[config.mk]
export PLATFORM = ihp-sg13g2
export DESIGN_NAME = sm4_rkey_sched_flat
export DESIGN_NICKNAME = d
export VERILOG_FILES = /design/src/rtl/sm4_rkey_sched_if.sv /design/src/rtl/sm4_rkey_sched.sv /design/src/flat_wrapper.sv
export SDC_FILE = /design/constraint.sdc
export NUM_CORES = 1
export LEC_CHECK = 0
export ABC_AREA = 1
export BUFFER_PORTS_ARGS = -buffer_cell sg13g2_buf_4
export CAP_MARGIN = 20
export CORE_ASPECT_RATIO = 1.5
export CORE_MARGIN = 25
export CORE_UTILIZATION = 55
export DETAILED_ROUTE_END_ITERATION = 10
export MAX_ROUTING_LAYER = Metal4
export PLACE_DENSITY = 0.82
export SYNTH_ARGS = -nofsm -noshare
export SYNTH_HDL_FRONTEND = slang
export SYNTH_SLANG_ARGS = --single-unit
[constraint.sdc]
create_clock -name clk_sys -period 1.3 [get_ports clk_sys]
set_input_delay 0.065 -clock clk_sys [delete_from_list [all_inputs] [get_ports clk_sys]]
set_output_delay 0.065 -clock clk_sys [all_outputs]
set_load 0.05 [all_outputs]
[src/rtl/sm4_rkey_sched_if.sv]
// sm4_rkey_sched_if
// Bundles the three links that sm4_rkey_sched arbitrates.
//   key load  : key_load_req/key_load_key in, key_load_ack out
//   expansion : kexp_start/kexp_key/kexp_key_vld out, kexp_rkey/kexp_rkey_vld in
//   core      : core_blk_req/core_blk_dec in,
//               core_blk_gnt/core_rkey/core_rkey_vld/core_rkey_idx out
//   status    : keys_ready out
// Modport master is the scheduler. Modport slave is the surrounding key
// source, expansion unit and round core.
interface sm4_rkey_sched_if;
  localparam int unsigned KEY_W = 128;
  localparam int unsigned RK_W  = 32;
  localparam int unsigned IDX_W = 5;

  // key load request
  logic             key_load_req;
  logic [KEY_W-1:0] key_load_key;
  logic             key_load_ack;

  // key-expansion unit
  logic             kexp_start;
  logic [KEY_W-1:0] kexp_key;
  logic             kexp_key_vld;
  logic [RK_W-1:0]  kexp_rkey;
  logic             kexp_rkey_vld;

  // round core
  logic             core_blk_req;
  logic             core_blk_dec;
  logic             core_blk_gnt;
  logic [RK_W-1:0]  core_rkey;
  logic             core_rkey_vld;
  logic [IDX_W-1:0] core_rkey_idx;

  logic             keys_ready;

  modport master (
    input  key_load_req, key_load_key,
    input  kexp_rkey, kexp_rkey_vld,
    input  core_blk_req, core_blk_dec,
    output key_load_ack,
    output kexp_start, kexp_key, kexp_key_vld,
    output core_blk_gnt, core_rkey, core_rkey_vld, core_rkey_idx,
    output keys_ready
  );

  modport slave (
    output key_load_req, key_load_key,
    output kexp_rkey, kexp_rkey_vld,
    output core_blk_req, core_blk_dec,
    input  key_load_ack,
    input  kexp_start, kexp_key, kexp_key_vld,
    input  core_blk_gnt, core_rkey, core_rkey_vld, core_rkey_idx,
    input  keys_ready
  );
endinterface

[src/rtl/sm4_rkey_sched.sv]
// sm4_rkey_sched
// Sits between the SM4 key-expansion unit and the SM4 round core.
// It accepts a user key and starts one expansion. It captures the 32 round
// keys in a local register file. It then streams them one per cycle to the
// core, rk0..rk31 for encryption or rk31..rk0 for decryption. A block never
// runs on a partially expanded key. All outputs are registered.
// Ports:
//   clk_sys : system clock, rising edge
//   sys_rst : synchronous reset, active-high
//   bus     : sm4_rkey_sched_if.master (key load, expansion and core links)
// Build option:
//   SM4_RKEY_SCHED_DEC_EN : when defined, core_blk_dec selects reverse-order
//                           streaming. When undefined, order is always
//                           rk0..rk31.
module sm4_rkey_sched (
  input  logic             clk_sys,
  input  logic             sys_rst,
  sm4_rkey_sched_if.master bus
);
  localparam int unsigned KEY_W  = 128;
  localparam int unsigned RK_W   = 32;
  localparam int unsigned NUM_RK = 32;
  localparam int unsigned IDX_W  = 5;

  typedef enum logic [1:0] {
    S_IDLE,
    S_EXPAND,
    S_READY,
    S_STREAM
  } state_e;

  state_e           state_q;
  logic [IDX_W-1:0] cap_cnt_q;
  logic             load_pend_q;
  logic             ack_q;
  logic [KEY_W-1:0] key_q;
  logic             gnt_q;
  logic [RK_W-1:0]  rkey_q;
  logic             rkey_vld_q;
  logic [IDX_W-1:0] idx_q;
  logic             ready_q;

  // Not reset: contents are only meaningful while ready_q is set.
  logic [RK_W-1:0]  rk_q [NUM_RK];

  logic             last_c;
  logic             load_c;
  logic             accept_c;
  logic             first_c;
  logic             stream_c;
  logic             rk_we_c;
  logic [IDX_W-1:0] idx_d;
  logic [IDX_W-1:0] rd_addr_c;

  // Arbitration between key reload and block streaming.
  // On the last streamed key, a pending or current load beats the core.
  assign last_c   = (state_q == S_STREAM) && (idx_q == IDX_W'(NUM_RK - 1));
  assign load_c   = load_pend_q || bus.key_load_req;
  assign accept_c = ((state_q == S_IDLE)  && bus.key_load_req) ||
                    ((state_q == S_READY) && bus.key_load_req && !bus.core_blk_req) ||
                    (last_c && load_c);
  assign first_c  = ((state_q == S_READY) && bus.core_blk_req) ||
                    (last_c && !load_c && bus.core_blk_req);
  assign stream_c = first_c || ((state_q == S_STREAM) && !last_c);
  assign rk_we_c  = (state_q == S_EXPAND) && bus.kexp_rkey_vld;

  // Round number of the key driven next cycle. 31+1 wraps to 0, so a
  // back-to-back block starts with no bubble.
  assign idx_d = (state_q == S_STREAM) ? idx_q + IDX_W'(1) : '0;

`ifdef SM4_RKEY_SCHED_DEC_EN
  logic dec_q;
  logic dec_d;

  // Direction is taken from the request at grant and held for the whole block.
  assign dec_d     = first_c ? bus.core_blk_dec : dec_q;
  assign rd_addr_c = dec_d ? ~idx_d : idx_d;

  always_ff @(posedge clk_sys) begin
    if (sys_rst) begin
      dec_q <= 1'b0;
    end else begin
      dec_q <= dec_d;
    end
  end
`else
  logic unused_dec;

  assign unused_dec = bus.core_blk_dec;
  assign rd_addr_c  = idx_d;
`endif

  // Round-key capture during expansion.
  always_ff @(posedge clk_sys) begin
    if (rk_we_c) begin
      rk_q[cap_cnt_q] <= bus.kexp_rkey;
    end
  end

  // Control FSM and registered outputs.
  always_ff @(posedge clk_sys) begin
    if (sys_rst) begin
      state_q     <= S_IDLE;
      cap_cnt_q   <= '0;
      load_pend_q <= 1'b0;
      ack_q       <= 1'b0;
      key_q       <= '0;
      gnt_q       <= 1'b0;
      rkey_q      <= '0;
      rkey_vld_q  <= 1'b0;
      idx_q       <= '0;
      ready_q     <= 1'b0;
    end else begin
      ack_q      <= 1'b0;
      gnt_q      <= 1'b0;
      rkey_vld_q <= 1'b0;
      rkey_q     <= '0;
      idx_q      <= '0;
      if (accept_c) begin
        state_q     <= S_EXPAND;
        ack_q       <= 1'b1;
        key_q       <= bus.key_load_key;
        ready_q     <= 1'b0;
        cap_cnt_q   <= '0;
        load_pend_q <= 1'b0;
      end else if (stream_c) begin
        state_q    <= S_STREAM;
        gnt_q      <= first_c;
        rkey_vld_q <= 1'b1;
        idx_q      <= idx_d;
        rkey_q     <= rk_q[rd_addr_c];
        // A load seen during a block waits for the block to finish.
        if (bus.key_load_req) begin
          load_pend_q <= 1'b1;
        end
      end else if (rk_we_c) begin
        cap_cnt_q <= cap_cnt_q + IDX_W'(1);
        if (cap_cnt_q == IDX_W'(NUM_RK - 1)) begin
          state_q <= S_READY;
          ready_q <= 1'b1;
        end
      end else if (last_c) begin
        state_q <= S_READY;
      end
    end
  end

  assign bus.key_load_ack  = ack_q;
  assign bus.kexp_start    = ack_q;
  assign bus.kexp_key_vld  = ack_q;
  assign bus.kexp_key      = key_q;
  assign bus.core_blk_gnt  = gnt_q;
  assign bus.core_rkey     = rkey_q;
  assign bus.core_rkey_vld = rkey_vld_q;
  assign bus.core_rkey_idx = idx_q;
  assign bus.keys_ready    = ready_q;

endmodule

[src/flat_wrapper.sv]
// flat-port wrapper written by rule: the top's interface ports become plain ports
module sm4_rkey_sched_flat 
  (clk_sys, sys_rst, bus_key_load_req, bus_key_load_key, bus_kexp_rkey, bus_kexp_rkey_vld, bus_core_blk_req, bus_core_blk_dec, bus_key_load_ack, bus_kexp_start, bus_kexp_key, bus_kexp_key_vld, bus_core_blk_gnt, bus_core_rkey, bus_core_rkey_vld, bus_core_rkey_idx, bus_keys_ready);
  sm4_rkey_sched_if bus_i ();
  input  logic clk_sys;
  input  logic sys_rst;
  input wire logic [$bits(bus_i.key_load_req)-1:0] bus_key_load_req;
  input wire logic [$bits(bus_i.key_load_key)-1:0] bus_key_load_key;
  input wire logic [$bits(bus_i.kexp_rkey)-1:0] bus_kexp_rkey;
  input wire logic [$bits(bus_i.kexp_rkey_vld)-1:0] bus_kexp_rkey_vld;
  input wire logic [$bits(bus_i.core_blk_req)-1:0] bus_core_blk_req;
  input wire logic [$bits(bus_i.core_blk_dec)-1:0] bus_core_blk_dec;
  output wire logic [$bits(bus_i.key_load_ack)-1:0] bus_key_load_ack;
  output wire logic [$bits(bus_i.kexp_start)-1:0] bus_kexp_start;
  output wire logic [$bits(bus_i.kexp_key)-1:0] bus_kexp_key;
  output wire logic [$bits(bus_i.kexp_key_vld)-1:0] bus_kexp_key_vld;
  output wire logic [$bits(bus_i.core_blk_gnt)-1:0] bus_core_blk_gnt;
  output wire logic [$bits(bus_i.core_rkey)-1:0] bus_core_rkey;
  output wire logic [$bits(bus_i.core_rkey_vld)-1:0] bus_core_rkey_vld;
  output wire logic [$bits(bus_i.core_rkey_idx)-1:0] bus_core_rkey_idx;
  output wire logic [$bits(bus_i.keys_ready)-1:0] bus_keys_ready;
  assign bus_i.key_load_req = bus_key_load_req;
  assign bus_i.key_load_key = bus_key_load_key;
  assign bus_i.kexp_rkey = bus_kexp_rkey;
  assign bus_i.kexp_rkey_vld = bus_kexp_rkey_vld;
  assign bus_i.core_blk_req = bus_core_blk_req;
  assign bus_i.core_blk_dec = bus_core_blk_dec;
  assign bus_key_load_ack = bus_i.key_load_ack;
  assign bus_kexp_start = bus_i.kexp_start;
  assign bus_kexp_key = bus_i.kexp_key;
  assign bus_kexp_key_vld = bus_i.kexp_key_vld;
  assign bus_core_blk_gnt = bus_i.core_blk_gnt;
  assign bus_core_rkey = bus_i.core_rkey;
  assign bus_core_rkey_vld = bus_i.core_rkey_vld;
  assign bus_core_rkey_idx = bus_i.core_rkey_idx;
  assign bus_keys_ready = bus_i.keys_ready;
  sm4_rkey_sched u_core (.clk_sys(clk_sys), .sys_rst(sys_rst), .bus(bus_i));
endmodule
After elaboration in Yosys (flattened, before gate mapping)
Memory sizes are Yosys's and may differ from the RTL's. A register that Yosys moved wholly into a read port is not among the register bits. Index checks and enable logic that the tools add are counted.

Bits of input ports: 166. Memory bits (writable): 1024. Memories kept: 1. Output and inout port bits: 171. Register bits: 145. Word-level logic and storage cells: 59.

Memory list: u_core.rk_q (words 32, width 32, read ports 1, clocked after Yosys merged registers in 1, write ports 1, line sm4_rkey_sched.sv:44) `logic [RK_W-1:0] rk_q [NUM_RK];`.

Muxes and demuxes: 10. Bitwise logic cells: 1. Reduce and logical (&&, ||, !) cells: 28. Add/sub/neg operators: 2. Equality and inequality tests: 7.

Operators with widths (count): adder 5 x 1 -> 5 bit (second input constant) (2); == test 5 bit (second input constant) (2); logical AND 1 bit (10); 2-to-1 mux 2 bit (4); AND reduction 2 bit (4); logical OR 1 bit (5); 2-to-1 mux 1 bit (5); 2-to-1 mux 5 bit (1); == test 2 bit (second input constant) (2); != test 4 x 2 -> 1 bit (second input constant) (1); nonzero test 4 bit (1); zero test 1 bit (3); != test 3 x 2 -> 1 bit (second input constant) (1); AND reduction 3 bit (1); nonzero test 3 bit (1); OR reduction 3 bit (1); == test 2 x 1 -> 1 bit (second input constant) (1); zero test 2 bit (1); OR reduction 2 bit (1); NOT 1 bit (1).

Depth between registers and ports, before layout
Gate-level depths: netlist (run 1).

Word-level depth: 8. Depth in mapped cells: 17. Gate-level depth less buffers: 13.

Worst setup path after synthesis (run 1)
Ideal clock, no wire load.

Path kind: flip-flop to flip-flop. Start: reg u_core.idx_q[0] (netlist: u_core.bus.core_rkey_idx[0]). End: reg u_core.rkey_q[14] (netlist: u_core.bus.core_rkey[14]), read port of u_core.rk_q. Library setup time: 0.117 ns. Data required time: 1.183 ns. Arrival time: 1.363 ns. Stages on the path, launching flop included: 17. Period minus slack after synthesis: 1.479 ns. Path buffers: 4. Setup slack: -0.179 ns. Cells stage by stage: dfrbpq_1 buf_8 nand2_2 nor2b_2 nand2_2 nor2_2 nand2_2 nand2_2 nand2b_2 nand2_2 nand2_2 buf_8 nor2_2 buf_8 buf_8 nand2_1 nand2_1.

Longest elaborated chain between the ends: 8. Elaborated cells between the ends (all ways): 14. Those cells by class: 1 x add/sub; 1 x eq/ne; 1 x mux; 1 x bitwise; 10 x reduce/logical.

RTL lines: start: declaration (line sm4_rkey_sched.sv:40) `logic [IDX_W-1:0] idx_q;`; start signal: assignment (line sm4_rkey_sched.sv:130) `idx_q <= idx_d;`; == test 5 bit (line sm4_rkey_sched.sv:57) `assign last_c = (state_q == S_STREAM) && (idx_q == IDX_W'(NUM_RK - 1));`; logical AND 1 bit (line sm4_rkey_sched.sv:57); logical AND 1 bit (2 in series) (line sm4_rkey_sched.sv:63) `(last_c && !load_c && bus.core_blk_req);`; logical OR 1 bit (line sm4_rkey_sched.sv:62) `assign first_c = ((state_q == S_READY) && bus.core_blk_req) ||`; logical OR 1 bit (line sm4_rkey_sched.sv:64) `assign stream_c = first_c || ((state_q == S_STREAM) && !last_c);`; NOT 1 bit (no source line); OR reduction 3 bit (no source line); end: declaration (line sm4_rkey_sched.sv:38) `logic [RK_W-1:0] rkey_q;`.

Parallel ways exist; a longest one is shown, timed or not. A chain may end at the register's enable or synchronous reset.

Worst setup path in the final report (run 1)
Start: reg u_core.state_q[0]. End: reg u_core.rkey_q[22] (netlist: u_core.bus.core_rkey[22]), read port of u_core.rk_q.

Longest elaborated chain between the ends: 8. Elaborated cells between the ends (all ways): 20. Those cells by class: 2 x eq/ne; 1 x mux; 1 x bitwise; 16 x reduce/logical.

RTL lines: start: declaration (line sm4_rkey_sched.sv:32) `state_e state_q;`; start signal: assignment (line sm4_rkey_sched.sv:103) `state_q <= S_IDLE;`; start signal: assignment (line sm4_rkey_sched.sv:120) `state_q <= S_EXPAND;`; start signal: assignment (line sm4_rkey_sched.sv:127) `state_q <= S_STREAM;`; == test 2 bit (line sm4_rkey_sched.sv:57, sm4_rkey_sched.sv:64, sm4_rkey_sched.sv:69); logical AND 1 bit (line sm4_rkey_sched.sv:57); logical AND 1 bit (2 in series) (line sm4_rkey_sched.sv:63); logical OR 1 bit (line sm4_rkey_sched.sv:62); logical OR 1 bit (line sm4_rkey_sched.sv:64); NOT 1 bit (no source line); OR reduction 3 bit (no source line).

Parallel ways exist; a longest one is shown, timed or not.

==> flow_summary.rst, run 1 <==
.. list-table::
   :header-rows: 1

   * - Metric
     - Value
   * - Remaining Overflow, GRT
     - 0
   * - Sink count of the clock tree
     - 1201
   * - Root buffer selected by CTS
     - buf_16
   * - CP Max Fanout
     - 8
   * - Max Cap Viol
     - 0
   * - Die boundary height
     - approximately 590 um
   * - GP Congestion
     - 0.7076
   * - Final setup fails
     - 1201
   * - Gate count after technology mapping
     - 6600
   * - Cell area after layout
     - around 0.15 mm^2
   * - Hold Vio Cnt, Final
     - 0
   * - Detail Route Metal4 WL
     - ~95 mm
   * - Total DRC errors in the routed layout
     - 0
   * - Area used by multi-input combinational logic
     - 0.04026 mm^2
   * - Vias
     - 71070
   * - Setup repair after global routing missed its margin
     - true
   * - CTS buffer count
     - 200
   * - Die area
     - 0.2447 mm^2
   * - Worst path setup slack after routing
     - -0.8546 ns
   * - DIE WIDTH
     - 412.3 um
   * - Later-pin clock latency in the skew report
     - about 0.44 ns
   * - Unique cell type count in the Yosys netlist
     - 25
   * - Arrival time at the worst endpoint
     - 2.46 ns
   * - Net count reported at finish
     - 9497
   * - Routed WL
     - 424.1 mm
   * - CP Data Required Time
     - 1.60 ns
   * - Final setup skew
     - 0.02094 ns
   * - Clock period minus final worst setup slack
     - 2.155 ns
   * - Storage element area
     - around 0.059 mm^2
   * - Final period util
     - 165.7%
   * - Synth-to-Final Area Change
     - 41.66%
   * - Seq/Total Area, Yosys
     - 54.33%
   * - TritonCTS clock tree
     - done
   * - Area of the mapped netlist
     - roughly 0.11 mm^2
   * - Initial core utilization
     - between 50 and 60%
   * - Flip-flop and latch count after synthesis
     - 1201
   * - Antenna Cells
     - 0
   * - Number of instances in the placed design
     - 8762
   * - Finished Layout Cells
     - 9340
   * - Routed length on Metal2
     - 171.4 mm
   * - First-pass iteration count of the detailed router
     - 8
   * - Violations in the final reports
     - max-fanout violations, negative setup slack
   * - Maximum vdd ir drop
     - 25.88 mV
   * - Number of vias per cell
     - about 7.6
   * - Timing-limited maximum frequency
     - 464.1 MHz
   * - Dpl hpwl
     - 204.9 mm
   * - Wire per inst
     - approximately 45 um
   * - Clock-pin slew on the worst setup and hold paths
     - around 0.030 ns
   * - Site row count
     - 143
   * - Count of port buffers added during placement
     - 335
   * - Largest net degree at the start of global routing
     - 17
   * - Leak pwr
     - between 4000 and 5000 nW
   * - Power density relative to cell area
     - just over 600 mW/mm^2
   * - Pins over their fanout limit
     - 1
   * - Min-Delay Path Class
     - primary input to flip-flop
   * - Relative max-transition margin
     - 80.53%
   * - Tap cells
     - 0
   * - Maximum clock insertion buffer count
     - 4
   * - Yosys warning total
     - 1
   * - Number of global-route vias before repair
     - 60580
   * - Detailed router's first-iteration violation count
     - 11680
   * - Post-detailed-route count of antenna-violating nets
     - 0
   * - Share of final-layout standard cells stronger than drive strength 1
     - 19.53%
   * - Metal3 WL
     - about 160 mm
   * - Area of the core
     - 0.1954 mm^2
   * - Critical path class
     - flip-flop to flip-flop
   * - Number of top-level pins
     - 337
   * - Synthesized area per cell
     - 16.41 um^2
   * - Total global routing track utilization
     - 24.63%
   * - # fillers
     - 5508
   * - Total count of max-transition violations in the final report
     - 0
   * - Worst Setup End Kind
     - flip-flop
   * - Total placed instance area
     - 0.1305 mm^2
   * - Antenna violations before repair
     - 0
   * - Highest Signal Layer
     - Metal4
   * - First-pass GRT wire length
     - between 500 and 600 mm
   * - Count of H-tree levels built during CTS
     - 5
   * - Run status
     - complete, but fails checks
   * - Type of element launching the critical path
     - flip-flop
   * - Slew at the pin with the worst max-slew slack
     - 0.4883 ns
## layer usage
layer   track usage [%]  up-vias
Metal5                -        -
Metal4            6.471        0
Metal3            23.42    10550
Metal2            44.30    33420
Metal1                -    27110
## critical path, stage by stage (launching register included)
cell and delay [ns]:
dfrbpq_2 0.21, nand2_2 0.11, nor2_2 0.12, buf_8 0.12
buf_1 0.11, buf_8 0.12, buf_8 0.10, buf_1 0.15
nand3_1 0.25, nand3_1 0.17, nand3_1 0.26, nand2_1 0.14
nand2_1 0.10, nand2_2 0.07
## cell families after synthesis
family,Yosys count,synth area share [%]
and+or+nand+nor,3327,26.21
DFF,1201,54.33
AOI/OAI and AO/OA,1182,9.955
other,1,0.006702
buffers and inverters,889,9.494
## report_power, final
part           internal (mW)  switching, mW  total (mW)
Clock                   23.5           13.0        36.6
Sequential              51.4          0.511        51.9
Combinational           2.33           3.89        6.22
Total                   77.2           17.4        94.7
## Yosys cell counts
cell | count | area share (%)
a21oi_1 | 16 | 0.13
a21oi_2 | 10 | 0.13
a22oi_1 | 1 | 0.010
buf_1 | 105 | 0.70
buf_2 | 168 | 1.4
buf_4 | 209 | 2.8
buf_8 | 150 | 3.3
dfrbpq_1 | 1201 | 54
inv_1 | 250 | 1.3
inv_2 | 4 | 0.027
inv_4 | 3 | 0.030
nand2_1 | 1462 | 9.8
nand2_2 | 12 | 0.12
nand2b_1 | 601 | 5.0
nand2b_2 | 1 | 0.013
nand3_1 | 986 | 8.3
nand3b_1 | 226 | 2.7
nor2_1 | 14 | 0.094
nor2_2 | 7 | 0.070
nor2b_1 | 4 | 0.034
nor2b_2 | 3 | 0.035
nor3_1 | 10 | 0.084
nor3_2 | 1 | 0.015
o21ai_1 | 1155 | 9.7
tiehi | 1 | 0.0067
## registers in the layout, indices dropped and copies added (netlist names)
name and cells:
u_core.rk_q 1024, u_core.bus.kexp_key 128, u_core.bus.core_rkey 32, u_core.bus.core_rkey_idx 5, u_core.cap_cnt_q 5, u_core.state_q 2
u_core.bus.core_blk_gnt 1, u_core.bus.core_rkey_vld 1, u_core.bus.kexp_key_vld 1, u_core.bus.keys_ready 1, u_core.load_pend_q 1
## placed cells by master, fill, tap and decap left out, drive strengths merged
cell type / n
dfrbpq: 1201
tiehi: 1201
nand3: 986
nor2: 21
dlygate4sd3: 160
nand2: 1474
a22oi: 1
nand2b: 602
a21oi: 26
nand3b: 226
inv: 258
nor3: 11
nor2b: 7
buf: 2011
o21ai: 1155
## path summary, 6_finish.rpt
| path | startpoint | slack (ns) | endpoint | depth (start not counted) |
|---|---|---|---|---|
| worst min-delay path | bus_kexp_rkey[19] | 0.08 | u_core.rk_q[4][19] | 3 |
| worst min register to register | u_core.rk_q[26][12] | 0.28 | u_core.rk_q[26][12] | 2 |
| worst max register to register | u_core.state_q[0] | -0.85 | u_core.bus.core_rkey[22] | 13 |
| worst max-delay path | u_core.state_q[0] | -0.85 | u_core.bus.core_rkey[22] | 13 |
## per-stage QoR
step           setup WS, ns  TNS [ns]  util, %  total power [mW]  hold slack, ns
2_1_floorplan      -0.07399    -3.478        -             54.80          0.1577
3_3_place_gp        -0.3721   -167.03    66.75             56.46          0.2240
3_5_place_dp        -0.6999   -222.64    66.79             56.61          0.2254
4_1_cts             -0.2309    -97.80    76.14             91.91        0.009735
5_1_grt             -0.9568   -479.63    78.51             95.56         0.02175
6_report            -0.8546   -431.47    78.51             94.68         0.08398
## cell type report
| class | count | area share (%) |
|---|---|---|
| Clock buffer | 210 | 6.210 |
| Clock inverter | 1 | 0.003549 |
| Inverter | 257 | 0.9617 |
| Multi-Input combinational cell | 4509 | 26.24 |
| Sequential cell | 1201 | 38.36 |
| Tie cell | 1201 | 5.682 |
| Timing Repair Buffer | 1961 | 22.54 |
## timing repair
item / in CTS / in global routing
pin swaps: 119 / 131
endpoints found under the setup margin: 1187 / 1201
hold buffers: 160 / 0
setup buffers: 116 / 118
endpoints found under the hold margin: 254 / 0
resized for setup: 554 / 383
No activity file was read; power rests on OpenSTA's default activity.
==> inputs of run 2 (changes only) <==
--- a/config.mk
+++ b/config.mk
@@ -12,6 +12,7 @@
 export CORE_MARGIN = 25
 export CORE_UTILIZATION = 55
 export DETAILED_ROUTE_END_ITERATION = 10
+export GPL_TIMING_DRIVEN = 0
 export MAX_ROUTING_LAYER = Metal4
 export PLACE_DENSITY = 0.82
 export SYNTH_ARGS = -nofsm -noshare
==> run 2 against run 1 <==
- the flow finishes with violations (design-rule violations, max-fanout violations, negative setup slack)
- setup slack better by 0.041 ns
- via count decreased by 1.9%
- non-clock buffer count decreased by 118
- cell area shrank 3.0%
- first-iteration DRC count increased by 7.5%
- die area unchanged
- critical path type unchanged
- largest power group unchanged
==> flow_summary.rst, run 2 (synthesized netlist as in run 1, its figures left out) <==
.. list-table::
   :header-rows: 1

   * - Metric
     - Value
   * - Run status
     - complete, but fails checks
   * - Violations in the final reports
     - design-rule violations, max-fanout violations, negative setup slack
   * - First-pass GRT wire length
     - 604.2 mm (+20%)
   * - Maximum clock insertion buffer count
     - 4 (unchanged)
   * - Most used cells in the layout excluding fill and tap cells
     - 1276 x nand2_1, 1201 x tiehi, 1194 x dfrbpq_1
   * - Worst flop-to-flop path endpoint
     - u_core.bus.core_rkey[0]
   * - Later-pin clock latency in the skew report
     - 0.51 ns (+0.07 ns)
   * - Sink count of the clock tree
     - 1201 (unchanged)
   * - Clock-pin slew on the worst setup and hold paths
     - 0.03 ns (about the same)
   * - Top cell by count, worst path
     - nand3_1
   * - Routed WL
     - 480.8 mm (+13%)
   * - Final setup fails
     - 1201 (unchanged)
   * - Number of vias per cell
     - 7.556 (-0.71%)
   * - Placement Setup Slack
     - -1.549 ns (-0.8486 ns)
   * - Die boundary height
     - 593.4 um (unchanged)
   * - Min-Delay Path Class
     - primary input to flip-flop
   * - Largest incremental delay on the critical path
     - 0.33 ns (+0.07 ns)
   * - Remaining Overflow, GRT
     - 0 (unchanged)
   * - Maximum vdd ir drop
     - 25.14 mV (-2.8%)
   * - Synth-to-Final Area Change
     - 37.41%
   * - Most common cell after layout, fill and taps aside
     - nand2_1
   * - Highest Signal Layer
     - Metal4
   * - Arrival time at the worst endpoint
     - 2.45 ns (about the same)
   * - Cells along the critical path
     - nand2_2 -> nand2b_1 -> buf_8 -> buf_4 -> buf_2 -> buf_2 -> nand3_1 -> nand3_1 -> nand3_1 -> nand3_1 -> nand2_1 -> nand2_2 -> nand2_2
   * - Root buffer selected by CTS
     - buf_16
   * - Metal3 WL
     - 182.5 mm (+16%)
   * - Total global routing track utilization
     - 32.18% (+7.6 points)
   * - Slew at the pin with the worst max-slew slack
     - 0.5601 ns (+0.07178 ns)
   * - DIE WIDTH
     - 412.3 um (unchanged)
   * - Detail Route Metal4 WL
     - 119.0 mm (+25%)
   * - Worst path setup slack after routing
     - -0.8139 ns (+0.04076 ns)
   * - Final period util
     - 162.6% (-3.1 points)
   * - Site row count
     - 143 (unchanged)
   * - Count of H-tree levels built during CTS
     - 5 (unchanged)
   * - Total DRC errors in the routed layout
     - 682 (+682)
   * - Critical path class
     - flip-flop to flip-flop
   * - Leak pwr
     - 4442 nW (-0.90%)
   * - Max FFs per register
     - 1024 (unchanged)
   * - Detailed router's first-iteration violation count
     - 12550 (+7.5%)
   * - Final Hold Slack
     - 0.1420 ns (+0.05798 ns)
   * - Hold Vio Cnt, Final
     - 0 (unchanged)
   * - # fillers
     - 6878 (+25%)
   * - CP Data Required Time
     - 1.64 ns (+0.04 ns)
   * - Clock period minus final worst setup slack
     - 2.114 ns (-0.04076 ns)
   * - Routed length on Metal2
     - 179.3 mm (+4.6%)
   * - Count of port buffers added during placement
     - 334 (-0.30%)
   * - TritonCTS clock tree
     - done
   * - Number of cells on the worst hold path
     - 4 (+1)
   * - Setup repair after global routing missed its margin
     - true
   * - Type of element launching the critical path
     - flip-flop
   * - Timing-limited maximum frequency
     - 473.1 MHz (+1.9%)
   * - Most flop-heavy register
     - u_core.rk_q
   * - Final Power
     - 93.77 mW (-0.97%)
   * - Dpl hpwl
     - 329.7 mm (+61%)
   * - Tap cells
     - 0 (unchanged)
   * - CP Max Fanout
     - 8 (unchanged)
   * - Largest net degree at the start of global routing
     - 17 (unchanged)
   * - Vias
     - 69720 (-1.9%)
   * - Number of instances in the placed design
     - 8720 (-0.48%)
   * - GP Congestion
     - 0.8149 (+15%)
   * - Storage element area
     - 0.05885 mm^2 (about the same)
   * - Reg-to-reg startpoint
     - u_core.bus.core_rkey_idx[1]
   * - Finished Layout Cells
     - 9227 (-1.2%)
   * - Final setup skew
     - 0.06221 ns (+0.04128 ns)
   * - Initial core utilization
     - 55.42% (unchanged)
   * - First-pass iteration count of the detailed router
     - 11 (+3)
   * - Share of final-layout standard cells stronger than drive strength 1
     - 19.30% (-0.23 points)
   * - Max Cap Viol
     - 0 (unchanged)
   * - Pins over their fanout limit
     - 2 (+1)
   * - Worst Setup End Kind
     - flip-flop
   * - Number of global-route vias before repair
     - 58970 (-2.7%)
   * - Wire per inst
     - 52.11 um (+15%)
   * - Antenna violations before repair
     - 2 (+2)
   * - Startpoint of the worst hold path
     - bus_key_load_key[12]
   * - Net count reported at finish
     - 9379 (-1.2%)
   * - Die area
     - 0.2447 mm^2 (unchanged)
   * - Area of the core
     - 0.1954 mm^2 (unchanged)
   * - Total count of max-transition violations in the final report
     - 0 (unchanged)
   * - Power density relative to cell area
     - 630.2 mW/mm^2 (+2.1%)
   * - Worst reg-to-reg setup slack
     - -0.81 ns (+0.04 ns)
   * - Number of cell instances on the worst register-to-register path
     - 13 (unchanged)
   * - Worst hold path endpoint
     - u_core.bus.kexp_key[12]
   * - CTS buffer count
     - 200 (unchanged)
   * - Crit path max-delay cell type
     - nand3_1
   * - Number of top-level pins
     - 337 (unchanged)
   * - Relative max-transition margin
     - 77.66% (-2.9 points)
   * - Post-detailed-route count of antenna-violating nets
     - 0 (unchanged)
   * - Area used by multi-input combinational logic
     - 0.03994 mm^2 (-0.79%)
==> run 2: cell types whose count changed in the layout (fill, tap and decap cells not counted), moves of 4 or more <==
cell / previous run / this run
nand2_2: 272 / 198
buf_2: 163 / 189
dlygate4sd3_1: 160 / 167
buf_16: 440 / 326
buf_4: 508 / 641
nand2b_2: 6 / 1
nand2b_1: 596 / 601
buf_1: 524 / 365
a21oi_2: 20 / 16
a21oi_1: 6 / 10
antennanp: 0 / 5
buf_8: 376 / 365
nand2_1: 1202 / 1276
==> run 2: worst max-delay path, delay by kind of cell, from the launching register on <==
kind | cells | cell delay, ns
buf+inv | 4 | 0.65
flops | 1 | 0.20
simple gates | 9 | 1.09
==> run 2: worst max path at each step <==
stage / end / cells past startpoint / slack, ns / start
6_report: u_core.bus.core_rkey[0] / 13 / -0.81 / u_core.bus.core_rkey_idx[1]
5_1_grt: u_core.bus.core_rkey[0] / 13 / -0.79 / u_core.bus.core_rkey_idx[1]
4_1_cts: u_core.bus.core_rkey[0] / 15 / -0.52 / u_core.state_q[0]
3_5_place_dp: u_core.bus.core_rkey[12] / 18 / -1.55 / u_core.state_q[0]
3_3_place_gp: u_core.bus.core_rkey[31] / 13 / -0.81 / u_core.bus.core_rkey_idx[0]
2_1_floorplan: u_core.bus.core_rkey[30] / 16 / -0.07 / u_core.bus.core_rkey_idx[0]
==> run 2: layout make-up <==
type / count / share of cell area [%]
Sequential cell: 1201 / 39.55
Multi-Input combinational cell: 4509 / 26.84
Timing Repair Buffer: 1216 / 12.77
Buffer: 627 / 7.574
Clock buffer: 210 / 6.402
Tie cell: 1201 / 5.858
Inverter: 257 / 0.9841
Antenna cell: 5 / 0.01829
Clock inverter: 1 / 0.003658
==> run 2: where the power goes <==
part | switching (mW) | total [mW] | internal, mW
clock | 12.4 | 36.0 | 23.5
sequential | 0.426 | 51.8 | 51.4
combinational | 3.88 | 6.00 | 2.13
==> run 2: repair_timing <==
action,CTS,global route
hold buffers,167,0
endpoints found under the setup margin,1199,1198
endpoints found under the hold margin,214,0
cloned,0,0
gates resized for setup,961,402
pin swaps,93,154
setup buffers,50,79
==> run 2: per-layer routing <==
layer   GRT usage, %  up-vias
Metal2         53.41    32370
Metal5             -        -
Metal1             -    26890
Metal3         33.03    10460
Metal4         9.896        0
==> run 2: per-stage QoR <==
| step | cell area (um^2) | utilization, % | TNS [ns] |
|---|---|---|---|
| after detailed placement | 127000 | 64.99 | -901.21 |
| after floorplan | 117900 | - | -3.478 |
| final | 148800 | 76.16 | -476.76 |
| after global routing | 148800 | 76.15 | -532.96 |
| after global placement | 122700 | 62.81 | -309.54 |
| after CTS | 145100 | 74.26 | -337.54 |
